### src/rtl/aes_mask_keygen.sv
// Mask-key source for the AES masking stage: xorshift128 generator with
// per-request multi-round stepping and a hard reseed budget.
module aes_mask_keygen #(
  parameter int unsigned ROUNDS       = 4,
  parameter int unsigned RESEED_LIMIT = 1024
) (
  input  logic         clk,
  input  logic         reset_n,
  input  logic         seed_we,
  input  logic [127:0] seed,
  input  logic         next,
  output logic         ready,
  output logic [127:0] mask,
  output logic         mask_valid,
  output logic         reseed_req
);

  localparam int unsigned STATE_W = 128;
  localparam int unsigned RND_W   = 5;
  localparam int unsigned CNT_W   = 16;

  localparam logic [STATE_W-1:0] DEFAULT_SEED =
    128'h6a09e667_bb67ae85_3c6ef372_a54ff53a;
  localparam logic [RND_W-1:0] LAST_RND  = RND_W'(ROUNDS - 1);
  localparam logic [CNT_W-1:0] GEN_LIMIT = CNT_W'(RESEED_LIMIT);

  typedef enum logic {
    IDLE = 1'b0,
    GEN  = 1'b1
  } fsm_e;

  fsm_e               fsm_q, fsm_d;
  logic [STATE_W-1:0] st_q, st_d;
  logic [STATE_W-1:0] st_step;
  logic [RND_W-1:0]   rnd_q, rnd_d;
  logic [CNT_W-1:0]   gen_q, gen_d;
  logic [CNT_W-1:0]   gen_inc;
  logic [STATE_W-1:0] mask_d;
  logic               ready_d;
  logic               mask_valid_d;
  logic               reseed_req_d;

  // One xorshift128 step on {x, y, z, w}.
  function automatic logic [STATE_W-1:0] xs_step(input logic [STATE_W-1:0] s);
    logic [31:0] x, y, z, w, t, w_n;
    x   = s[127:96];
    y   = s[95:64];
    z   = s[63:32];
    w   = s[31:0];
    t   = x ^ (x << 11);
    w_n = w ^ (w >> 19) ^ t ^ (t >> 8);
    return {y, z, w, w_n};
  endfunction

  assign st_step = xs_step(st_q);
  assign gen_inc = (gen_q == GEN_LIMIT) ? gen_q : gen_q + CNT_W'(1);

  // Next-state and registered-output logic.
  always_comb begin
    fsm_d        = fsm_q;
    st_d         = st_q;
    rnd_d        = rnd_q;
    gen_d        = gen_q;
    mask_d       = mask;
    ready_d      = ready;
    mask_valid_d = mask_valid;
    reseed_req_d = reseed_req;
    case (fsm_q)
      IDLE: begin
        if (seed_we) begin
          // An all-zero state would lock the generator at zero forever.
          st_d         = (seed == '0) ? DEFAULT_SEED : seed;
          gen_d        = '0;
          reseed_req_d = 1'b0;
          mask_valid_d = 1'b0;
        end else if (next && !reseed_req) begin
          rnd_d   = '0;
          ready_d = 1'b0;
          fsm_d   = GEN;
        end
      end
      GEN: begin
        st_d  = st_step;
        rnd_d = rnd_q + RND_W'(1);
        if (rnd_q == LAST_RND) begin
          mask_d       = st_step;
          mask_valid_d = 1'b1;
          gen_d        = gen_inc;
          reseed_req_d = (gen_inc == GEN_LIMIT);
          ready_d      = 1'b1;
          fsm_d        = IDLE;
        end
      end
      default: begin
        fsm_d   = IDLE;
        ready_d = 1'b1;
      end
    endcase
  end

  // State and output registers.
  always_ff @(posedge clk or negedge reset_n) begin
    if (!reset_n) begin
      fsm_q      <= IDLE;
      st_q       <= DEFAULT_SEED;
      rnd_q      <= '0;
      gen_q      <= '0;
      mask       <= '0;
      ready      <= 1'b1;
      mask_valid <= 1'b0;
      reseed_req <= 1'b0;
    end else begin
      fsm_q      <= fsm_d;
      st_q       <= st_d;
      rnd_q      <= rnd_d;
      gen_q      <= gen_d;
      mask       <= mask_d;
      ready      <= ready_d;
      mask_valid <= mask_valid_d;
      reseed_req <= reseed_req_d;
    end
  end

endmodule

### config.mk
export PLATFORM = asap7
export DESIGN_NAME = aes_mask_keygen
export DESIGN_NICKNAME = d
export VERILOG_FILES = /design/src/rtl/aes_mask_keygen.sv
export SDC_FILE = /design/constraint.sdc
export NUM_CORES = 1
export LEC_CHECK = 0
export BUFFER_PORTS_ARGS = -buffer_cell BUFx2_ASAP7_75t_R
export CAP_MARGIN = 5
export CORE_MARGIN = 1
export CORE_UTILIZATION = 34
export CORNER = TC
export CTS_CLUSTER_DIAMETER = 20
export DETAILED_ROUTE_END_ITERATION = 8
export GPL_TIMING_DRIVEN = 0
export PLACE_DENSITY = 0.63
export SLEW_MARGIN = 25
export SYNTH_ARGS = -nofsm -noshare
export SYNTH_HDL_FRONTEND = slang
export SYNTH_SLANG_ARGS = --single-unit
### constraint.sdc
# times in ps, capacitances in fF
create_clock -name clk -period 285 [get_ports clk]
set_input_delay 42.75 -clock clk [delete_from_list [all_inputs] [get_ports clk]]
set_output_delay 42.75 -clock clk [all_outputs]
set_load 0.5 [all_outputs]
# [Word-level counts from Yosys, hierarchy flattened]
# Index checks and enable logic that the tools add are counted.
[totals] out_inout_bits=131 word_cells=51 input_bits=132 regBits=281
[classes] bitwise_logic=5 add_sub_neg=2 n_reduce_logical=7 n_mux=22 eq_ne=7
[op_table] operator="$mux 128" n=2
[op_table] operator="$pmux 128 s2" n=1
[op_table] operator="$logic_not 128->1" n=1
[op_table] operator="$xor 32x32->32" n=2
[op_table] operator="$mux 16" n=3
[op_table] operator="$eq 16x11->1 const B" n=2
[op_table] operator="$pmux 16 s2" n=1
[op_table] operator="$xor 32x13->32" n=1
[op_table] operator="$xor 32x24->32" n=1
[op_table] operator="$add 16x1->16 const B" n=1
[op_table] operator="$mux 5" n=2
[op_table] operator="$pmux 5 s2" n=1
[op_table] operator="$mux 1" n=8
[op_table] operator="$pmux 1 s2" n=4
[op_table] operator="$ne 2x2->1 const B" n=3
[op_table] operator="$reduce_and 2->1" n=3
[op_table] operator="$add 5x1->5 const B" n=1
[op_table] operator="$eq 5x2->1 const B" n=1
[op_table] operator="$reduce_and 3->1" n=1
[op_table] operator="$ne 2x1->1 const B" n=1
[op_table] operator="$logic_and 1x1->1" n=1
[op_table] operator="$logic_not 1->1" n=1
[op_table] operator="$not 1->1" n=1

# [Longest topological paths before layout]
# Gate-level depths: netlist of run 1.
[depth] ltp_word=5 mapped_depth=9

# [Worst setup path before layout of run 1]
# Ideal clock, no wire load.
[synth_path] path_kind="register to register" startpoint="reg gen_q[1]" endpoint="reg reseed_req" required_time_ps=256.7 n_path_buf=2 arrival_ps=292.6 slack_ps=-35.9 path_stages_with_launch=9 cell_sequence="DFFASRHQNx1 BUFx6f OR4x1 BUFx6f OR3x2 OR3x1 OA21x2 OR5x1 OAI22x1"
[synth_between] elab_chain_len=5 word_cells_on_any_way=6 classes_between="1 x add/sub; 2 x eq/ne; 3 x mux"
[synth_lines] item="start: declaration" line_no="36" source="logic [CNT_W-1:0] gen_q, gen_d;"
[synth_lines] item="start signal: assignment" line_no="116" source="gen_q <= gen_d;"
[synth_lines] item="$add 16x1->16 or $eq 16x11->1 (tied branches)" line_no="56" source="assign gen_inc = (gen_q == GEN_LIMIT) ? gen_q : gen_q + CNT_W'(1);"
[synth_lines] item="$mux 16 (*)" line_no="56"
[synth_lines] item="$eq 16x11->1 (*)" line_no="89" source="reseed_req_d = (gen_inc == GEN_LIMIT);"
[synth_lines] item="$mux 1 (*)" line_no="85" source="if (rnd_q == LAST_RND) begin"
[synth_lines] item="$pmux 1 s2 (*)" line_no="68" source="case (fsm_q)"
[synth_lines] item="end signal: assignment" line_no="120" source="reseed_req <= reseed_req_d;"
[synth_lines] item="end: declaration" line_no="15" source="output logic reseed_req"
# Mark *: on every way between the ends. The rest lies on a longest branch, timed or not. The select of a mux whose other input is x is not followed.
# A chain may end at the register's enable or synchronous reset.

# [Worst setup path after layout of run 1]
[layout_path] startpoint="reg gen_q[4]" endpoint="reg reseed_req"
# Same word-level chain as after synthesis.

==> results of run 1 <==
-- cells by family (layout without fill, tap and decap cells) --
family	count (synthesis)	count (layout)
AOI/OAI and AO/OA	516	516
xor gates and xnor gates	98	98
buffers and inverters	276	729
DFF	281	281
other	1	281
and+or+nand+nor	325	325
-- layer usage --
layer | part of all wire [%] | vias up | routed length, um | GRT usage (%)
M1 | - | 6144 | - | -
M2 | 37 | 10300 | 2700 | 27.3
M3 | 47 | 1651 | 3490 | 22.4
M4 | 13 | 205 | 953 | 3.33
M5 | 3.2 | 0 | 234 | 1.98
M6 | 0 | 0 | 0 | 0
M7 | 0 | - | 0 | 0
-- registers in the layout, indices dropped and copies added (netlist names) --
signal	cells
mask_valid	1
reseed_req	1
rnd_q	5
st_q	128
fsm_q	1
gen_q	16
mask	128
ready	1
-- synthesized netlist by cell type (2+ instances only) --
master / instances / area share [%]
XOR2x2: 22 / 1.6
BUFx3: 9 / 0.35
NOR2x1: 29 / 1.1
OAI21x1: 64 / 3.4
AND2x2: 4 / 0.16
AO21x1: 102 / 4.0
AND4x1: 6 / 0.28
AO32x1: 8 / 0.42
OR4x1: 41 / 1.9
OR3x1: 16 / 0.63
BUFx2: 89 / 2.9
BUFx6f: 6 / 0.39
BUFx5: 3 / 0.16
OR2x2: 4 / 0.16
DFFASRHQNx1: 281 / 48
OA21x2: 220 / 10
OAI22x1: 3 / 0.20
XNOR2x2: 75 / 5.4
OA211x2: 56 / 2.9
NAND2x1: 211 / 8.3
AOI21x1: 44 / 2.3
AO221x1: 18 / 1.2
OR5x1: 2 / 0.11
INVx1: 169 / 3.3
AND3x1: 8 / 0.32
-- worst min-delay path, cell delays in order --
cell     delay, ps
BUFx2           18
OA21x2          24
AO221x1         21
-- how the worst max path moves through the flow --
stage / startpoint / end / cells after the start
after CTS: gen_q[0]$_DFFE_PN0P_ / reseed_req$_DFFE_PN0P_ / 8
after detailed placement: seed[39] / st_q[98]$_DFFE_PN1P_ / 10
after floorplan: gen_q[0]$_DFFE_PN0P_ / reseed_req$_DFFE_PN0P_ / 8
after global routing: gen_q[7]$_DFFE_PN0P_ / reseed_req$_DFFE_PN0P_ / 6
final: gen_q[4]$_DFFE_PN0P_ / reseed_req$_DFFE_PN0P_ / 7
after global placement: reset_n / st_q[12]$_DFFE_PN1P_ / 1
-- power breakdown --
group          switching (uW)  leakage (uW)  internal (uW)
Sequential                611        0.0514           2060
Combinational            1780         0.147           2260
Clock                     418       0.00880            399
-- what timing repair did --
item                                   4_1_cts  5_1_grt
gates resized for setup                     38       32
pin swaps                                    9        9
setup endpoints to repair                  204      126
gates cloned                                 0        3
setup buffers                               13       12
endpoints found under the hold margin      126        7
hold buffers                               130        7
-- layout make-up --
type	count	area (um^2)
plain buffers	103	9.99
clock buffers	19	5.26
clock inverters	7	0.554
fillers	3234	364
inverters	169	7.42
multi-input cells	939	100
flip-flops and latches	281	107
well taps	236	6.88
tie cells	281	12.3
repair buffers	431	33.9
-- stage by stage --
stage          instances  utilization (%)  setup TNS (ps)  total power (uW)
6_report            2466             43.7           -71.9              7530
4_1_cts             2447             43.3            -116              7440
3_5_place_dp        2279             40.6           -9721              6560
5_1_grt             2466             43.7           -94.1              7710
2_1_floorplan       1777                -           -62.9              5500
3_3_place_gp        2275             40.3         -117831              6550
==> impl_metrics.toml, run 1 <==
[run_status]
status = "complete, but fails checks"
violations = "setup timing"

[placed_design]
place.gp.congestion = 0.633
place_area_um2 = 263
pre_cts_ws_ps = -75.6
io_buffers = 262
hpwl_um = 5740

[timing]
fin_worst_skew_ps = 8.57
hold_viol_final = 0
fmax_ghz = 3.26
slew-limit-headroom_pct = 35.3
worstMarginPinSlew_ps = 207
rsz0062_at_grt = "true"
final-setup-viol-count = 16
fin_crit_sh_pct = 107
setup_ws_ps = -21.4
holdWs_ps = 3.40
finalCriticalPeriod_ps = 306
slew_viol_final = 0

[global_route]
grt_pass1_wl_um = 10300
grt_use_total_pct = 11.2
grt_pass1_vias = 15700
grt_start_max_net_pins = 67
grt_overflow = 0

[clocking]
cts_buffers = 17
cts.sinks = 281
insertion_delay_ps = 88
htreeDepth = 1
cts_buffer_depth = 3
cts_tree = "built"
cts-root-buf = "BUFx8"
clkTransAtPathRegs_ps = 19

[drt]
wirelength_um = 7390
drc = 0
vias_per_cell = 7.44
antenna_left = 0
drt_iter0_drc = 425
vias = 18300
wl_per_cell_um = 3.00
firstDrtPassIters = 4

[power]
leakage_uw = 0.207
vdd_drop_max_v = 0.0103
p_per_area_nw_per_um2 = 26600

[synthesis]
ys_warn_count = 1
synth_flop_cell = "DFFASRHQNx1"
synthSimpleGateAreaFrac_pct = 13.2
synth_compound_area_share_pct = 24.6
synth_xor_area_share_pct = 7.08
synthArstFlopShare_pct = 100
syn_inst = 1497
synth_comb_area_leader = "compound AO/OA/AOI/OAI gates"
ys_ff_latch = 281
yosysSeqAreaShare_pct = 47.9
synth_area_per_cell_um2 = 0.148
yosysUniqueCellTypes = 32
yosys.area_share.adder_pct = 0
syn_area_um2 = 222

[hold_path]
min_path_type = "input pin to register"
hold_path_depth = 3
min_from = "seed[24]"
min_to = "st_q[24]$_DFFE_PN1P_"

[setup_path]
r2r_slack_ps = -21
rr_startpoint = "gen_q[4]$_DFFE_PN0P_"
worstSetupStartpointType = "register"
required_ps = 354
critPathMaxFanout = 6
critPathMaxStageDelay_ps = 56
critPathBufInv = 1
arrival_ps = 375
cpMaxStageDelayCell = "DFFASRHQNx1"
criticalPathCategory = "register to register"
r2r_end = "reseed_req$_DFFE_PN0P_"
end_kind = "register"
worstPathCellList = "BUFx3 > OR4x1 > OR3x2 > OR2x2 > XNOR2x1 > OR5x1 > OAI22x1"
cpLargestDelayFamily = "simple AND/OR/NAND/NOR gates"
rr_worst_depth = 7

[floorplan]
core_area_um2 = 647
dieArea_um2 = 760
rows = 94
die_w_um = 27.6
start_util_pct = 34.3
die_y_um = 27.6
io_pins = 263

[cells_and_area]
layout_commonest_cell = "BUFx2"
syn2layout_area_growth_pct = 27.3
final_area_um2 = 283
drive_above_1_share_pct = 42.5
most-common-layout-cells = "BUFx2 (464), DFFASRHQNx1 (281), TIEHIx1 (281), OA21x2 (220), NAND2x1 (210)"
insertedDiodeCount = 0
fin_nets = 2355

[job]
maxCapViolCount = 0
No activity file was read; power rests on OpenSTA's default activity.
==> run 2, diff against run 1 <==
- CTS_BUF_LIST: not set -> BUFx4_ASAP7_75t_R
- PLACE_DENSITY: 0.63 -> 0.61
- clock period: 285 -> 330 ps (I/O delays scaled with it)
==> run 2 against run 1 <==
The run now ends clean. Sequential cell count unchanged. Final cell count up 6.7%. Power decreased by 13%. Wire length is 2.8% higher. Critical path type unchanged. Critical endpoint unchanged. Largest power group unchanged.
==> impl_metrics.toml, run 2 (synthesis gave the netlist of run 1 again) <==
[run_status]
status = "finished, final reports clean"

[power]
p_int_uw = 4100
power.switching_uw = 2460
clkPwrFrac_pct = 11.9
leakage_uw = 0.208
pwr-share-comb_pct = 52.8
power_uw = 6560
seq_power_share_pct = 35.3
p_per_area_nw_per_um2 = 22600
vdd_drop_max_v = 0.00875
switching_share_pct = 37.5

[hold_path]
min_path_type = "input pin to register"

[clocking]
cts.sinks = 281
cts-root-buf = "BUFx4"
insertion_delay_ps = 106
htreeDepth = 2
cts_buffer_depth = 3
clkTransAtPathRegs_ps = 18
cts_tree = "built"
cts_buffers = 51

[global_route]
grt_start_max_net_pins = 69
grt_pass1_wl_um = 10600
grt_use_total_pct = 11.6
grt_overflow = 0
grt_pass1_vias = 16500

[setup_path]
crit_end = "reseed_req$_DFFE_PN0P_"
startpoint = "gen_q[2]$_DFFE_PN0P_"
worstSetupStartpointType = "register"
arrival_ps = 407
required_ps = 411
rr_worst_depth = 8
critPathMaxFanout = 7
rr_startpoint = "gen_q[2]$_DFFE_PN0P_"
r2r_slack_ps = 4
r2r_end = "reseed_req$_DFFE_PN0P_"
criticalPathCategory = "register to register"
end_kind = "register"

[timing]
final-setup-viol-count = 0
worstMarginPinSlew_ps = 183
finalCriticalPeriod_ps = 326
fin_worst_skew_ps = 9.63
slew-limit-headroom_pct = 42.8
fin_crit_sh_pct = 98.8
hold_viol_final = 0
slew_viol_final = 0
fmax_ghz = 3.07

[drt]
wl_m3_um = 3610
wl_m2_um = 2720
drc = 0
vias_per_cell = 7.20
wl_per_cell_um = 2.89
antenna_left = 0
vias = 18900
firstDrtPassIters = 4
wirelength_um = 7590
drt_iter0_drc = 430
wl_m4_um = 981

[placed_design]
place.gp.congestion = 0.610
io_buffers = 262
dpl.cell_count = 2279
hpwl_um = 5780

[floorplan]
io_pins = 263
die_y_um = 27.6
start_util_pct = 34.3
die_w_um = 27.6
dieArea_um2 = 760
core_area_um2 = 647
rows = 94

[cells_and_area]
drive_above_1_share_pct = 46.3
syn2layout_area_growth_pct = 30.8
stdcell_count = 2631
largestRegisters = "mask: 128 flops, st_q: 128 flops, gen_q: 16 flops"
layout_commonest_cell = "BUFx2"
insertedDiodeCount = 0
fin_nets = 2496
nFillCells = 3312
most-common-layout-cells = "BUFx2 (604), DFFASRHQNx1 (281), TIEHIx1 (281), OA21x2 (220), NAND2x1 (210)"

[job]
maxCapViolCount = 0
## run 2: cell types whose count changed in the layout (fill, tap and decap cells not counted), moves of 2 or more
cell	change
BUFx6f	-13
BUFx12f	-6
INVx2	+8
BUFx16f	-14
BUFx4f	-2
BUFx2	+140
INVx1	+2
BUFx4	+72
INVx3	-5
BUFx3	-14
BUFx8	-4
## run 2: worst min-delay path by stage
| stage | cells after the start | to | from |
|---|---|---|---|
| 5_1_grt | 5 | st_q[97]$_DFFE_PN1P_ | seed[97] |
| 6_report | 5 | st_q[2]$_DFFE_PN0P_ | seed[2] |
| 4_1_cts | 3 | st_q[31]$_DFFE_PN1P_ | seed[31] |
| 2_1_floorplan | 0 | ready$_DFFE_PN1P_ | reset_n |
| 3_3_place_gp | 1 | reseed_req$_DFFE_PN0P_ | reseed_req$_DFFE_PN0P_ |
| 3_5_place_dp | 1 | mask[123]$_DFFE_PN0P_ | reset_n |
## run 2: worst max-delay path: stages (launching register included)
cell	delay [ps]
DFFASRHQNx1	74
OR4x1	47
BUFx6f	20
BUFx3	23
OR3x1	39
OR3x1	36
XNOR2x2	35
OAI21x1	14
OAI22x1	15
## run 2: layout make-up
type,instances,area [um^2],area share (%)
Tie cell,281,12.3,4.23
Timing Repair Buffer,536,41.0,14.1
Tap cell,236,6.88,2.37
Clock inverter,12,0.773,0.266
Clock buffer,72,7.35,2.53
Sequential cell,281,107,36.7
Buffer,105,8.38,2.89
Multi-Input combinational cell,939,99.9,34.4
Inverter,169,7.39,2.54
## run 2: metal layers
metal  GRT usage [%]  vias to the layer above
M3              23.0                     1594
M5              2.65                        2
M2              27.3                    10600
M6                 0                        0
M7                 0                        -
M4              4.11                      254
M1                 -                     6452
## run 2: power by group through the flow
stage,sequential [uW],combinational [uW],clock (uW)
finish,2310,3470,782
floorplan,2130,2620,0
detailed placement,2320,3360,0
global route,2330,3590,826
CTS,2300,3430,785
global placement,2340,3330,0
## run 2: per-stage QoR
stage	setup WS, ps	utilization [%]	cell area (um^2)	setup TNS, ps	hold slack (ps)
6_report	3.91	44.9	291	0	5.80
5_1_grt	-1.63	44.9	291	-1.63	0.00472
4_1_cts	-1.01	44.3	287	-1.01	0.0465
3_5_place_dp	-45.5	40.5	262	-2412	55.5
3_3_place_gp	-545	40.3	260	-101891	57.1
2_1_floorplan	9.10	-	234	0	22.8
## run 2: repair_timing
action | 4_1_cts | 5_1_grt
endpoints found under the hold margin | 167 | 45
pin swaps | 5 | 5
gates resized for setup | 5 | 5
setup buffers | 4 | 2
cloned | 0 | 0
hold buffers | 217 | 45
endpoints found under the setup margin | 55 | 84
==> run 3, diff against run 2 <==
- CORE_UTILIZATION: 34 -> 55
- PLACE_DENSITY: 0.61 -> 0.86
- RECOVER_POWER: not set -> 25
==> run 3 against run 2 <==
The run now ends with slew limit, setup timing unresolved. Sequential cell count stayed put. Critical path depth did not move. Die area shrank 36%. Clock-buffer cell count shrank 1. Combinational power is 1% lower. Hold slack worse by 1.3 ps. Register-to-register slack worse by 6 ps. Clock power is 2% lower. Critical path type unchanged. Critical endpoint unchanged. Largest cell class unchanged.
==> impl_metrics.toml, run 3 (synthesis gave the netlist of run 1 again) <==
[setup_path]
critPathMaxFanout = 7
end_kind = "register"
arrival_ps = 412
worstSetupStartpointType = "register"
r2r_end = "reseed_req$_DFFE_PN0P_"
r2r_slack_ps = -2
rr_worst_depth = 8
required_ps = 411
rr_startpoint = "gen_q[0]$_DFFE_PN0P_"
criticalPathCategory = "register to register"

[clocking]
cts.sinks = 281
cts_buffer_depth = 3
cts_tree = "built"
insertion_delay_ps = 104
htreeDepth = 2
cts-root-buf = "BUFx4"
cts_buffers = 48
clkTransAtPathRegs_ps = 19

[floorplan]
die_w_um = 22.1
io_pins = 263
start_util_pct = 55.5
core_area_um2 = 400
rows = 74
dieArea_um2 = 488
die_y_um = 22.1

[cells_and_area]
register_area_um2 = 107
largestRegisters = "mask: 128 flops, st_q: 128 flops, gen_q: 16 flops"
insertedDiodeCount = 0
drive_above_1_share_pct = 44.9
most-common-layout-cells = "BUFx2 (546), DFFASRHQNx1 (281), TIEHIx1 (281), OA21x2 (220), NAND2x1 (211)"
fin_util_pct = 70.4
multiInputGateArea_um2 = 99.7
layout_commonest_cell = "BUFx2"
nFillCells = 1782
stdcell_count = 2483
syn2layout_area_growth_pct = 26.9
final_area_um2 = 282
fin_nets = 2435

[timing]
final-setup-viol-count = 1
holdWs_ps = 4.55
fin_worst_skew_ps = 8.64
slew-limit-headroom_pct = -14.7
fin_crit_sh_pct = 101
setup_ws_ps = -1.80
finalCriticalPeriod_ps = 332
fmax_ghz = 3.01
slew_viol_final = 103
hold_viol_final = 0
worstMarginPinSlew_ps = 367
rsz0062_at_grt = "true"

[hold_path]
min_to = "st_q[20]$_DFFE_PN0P_"
min_path_type = "input pin to register"
min_from = "seed[20]"
hold_path_depth = 5

[drt]
drt_iter0_drc = 544
wl_per_cell_um = 2.72
wl_m2_um = 1870
vias = 18700
antenna_left = 0
vias_per_cell = 7.54
wl_m4_um = 1320
wirelength_um = 6760
wl_m3_um = 3250
firstDrtPassIters = 4
drc = 0

[placed_design]
dpl.cell_count = 2191
place_area_um2 = 260
hpwl_um = 5040
io_buffers = 262
place.gp.congestion = 0.674

[global_route]
grt_use_total_pct = 16.2
grt_overflow = 0
grt_start_max_net_pins = 70
grt_pass1_vias = 16400
grt_pass1_wl_um = 9610

[power]
leakage_uw = 0.200
power_uw = 6480
vdd_drop_max_v = 0.00983
p_per_area_nw_per_um2 = 23000

[run_status]
status = "complete, but fails checks"
violations = "slew limit, setup timing"

[job]
maxCapViolCount = 0
[run 3: changes by cell type in the layout (fill, tap and decap cells not counted), sizes merged]
cell  before  now
BUF      713  654
INV      181  180
[run 3: worst max path at each step]
stage	start	end	slack, ps	cells past startpoint
floorplan	gen_q[1]$_DFFE_PN0P_	reseed_req$_DFFE_PN0P_	9	8
global placement	reset_n	st_q[123]$_DFFE_PN1P_	-494	1
detailed placement	seed[66]	st_q[98]$_DFFE_PN1P_	-37	10
CTS	rnd_q[2]$_DFFE_PN0P_	mask[105]$_DFFE_PN0P_	-1	7
global route	gen_q[0]$_DFFE_PN0P_	reseed_req$_DFFE_PN0P_	-8	8
finish	gen_q[0]$_DFFE_PN0P_	reseed_req$_DFFE_PN0P_	-2	8
[run 3: per-layer routing]
metal,share of wire [%],vias to the layer above,global-route usage (%)
M7,0.089,-,0
M6,0.12,2,0
M5,4.5,10,4.78
M4,20,344,6.72
M3,48,2211,32.3
M2,28,9831,36.1
M1,-,6331,-
[run 3: worst max-delay path, cell delays in order, from the launching register on]
cell         delay [ps]
DFFASRHQNx1          60
BUFx6f               24
OR4x1                39
BUFx6f               22
OR3x2                43
OR2x2                30
XNOR2x1              23
OR5x1                52
OAI22x1              17
[run 3: what timing repair did]
item,4_1_cts,5_1_grt
setup buffers,0,10
resized for setup,3,5
hold endpoints to repair,187,23
setup endpoints to repair,24,56
hold buffers,178,23
pin swaps,0,6
[run 3: where the power goes]
group / switching, uW / internal (uW)
logic: 1500 / 1920
registers: 514 / 1780
clock network: 375 / 388
total: 2390 / 4080
[run 3: area by class of cell]
cell class                 instances  area share (%)
clock inverter                    11           0.228
clock buffer                      71            2.57
buffer                           106            3.03
tap                              148            1.53
tie                              281            4.36
sequential                       281            37.8
multi-input combinational        939            35.4
timing repair buffer             477            12.5
inverter                         169            2.62
[run 3: stage by stage]
step	setup slack (ps)	TNS (ps)
2_1_floorplan	9.10	0
3_3_place_gp	-494	-90992
3_5_place_dp	-37.2	-1795
4_1_cts	-1.43	-6.55
5_1_grt	-8.41	-8.41
6_report	-1.80	-1.80
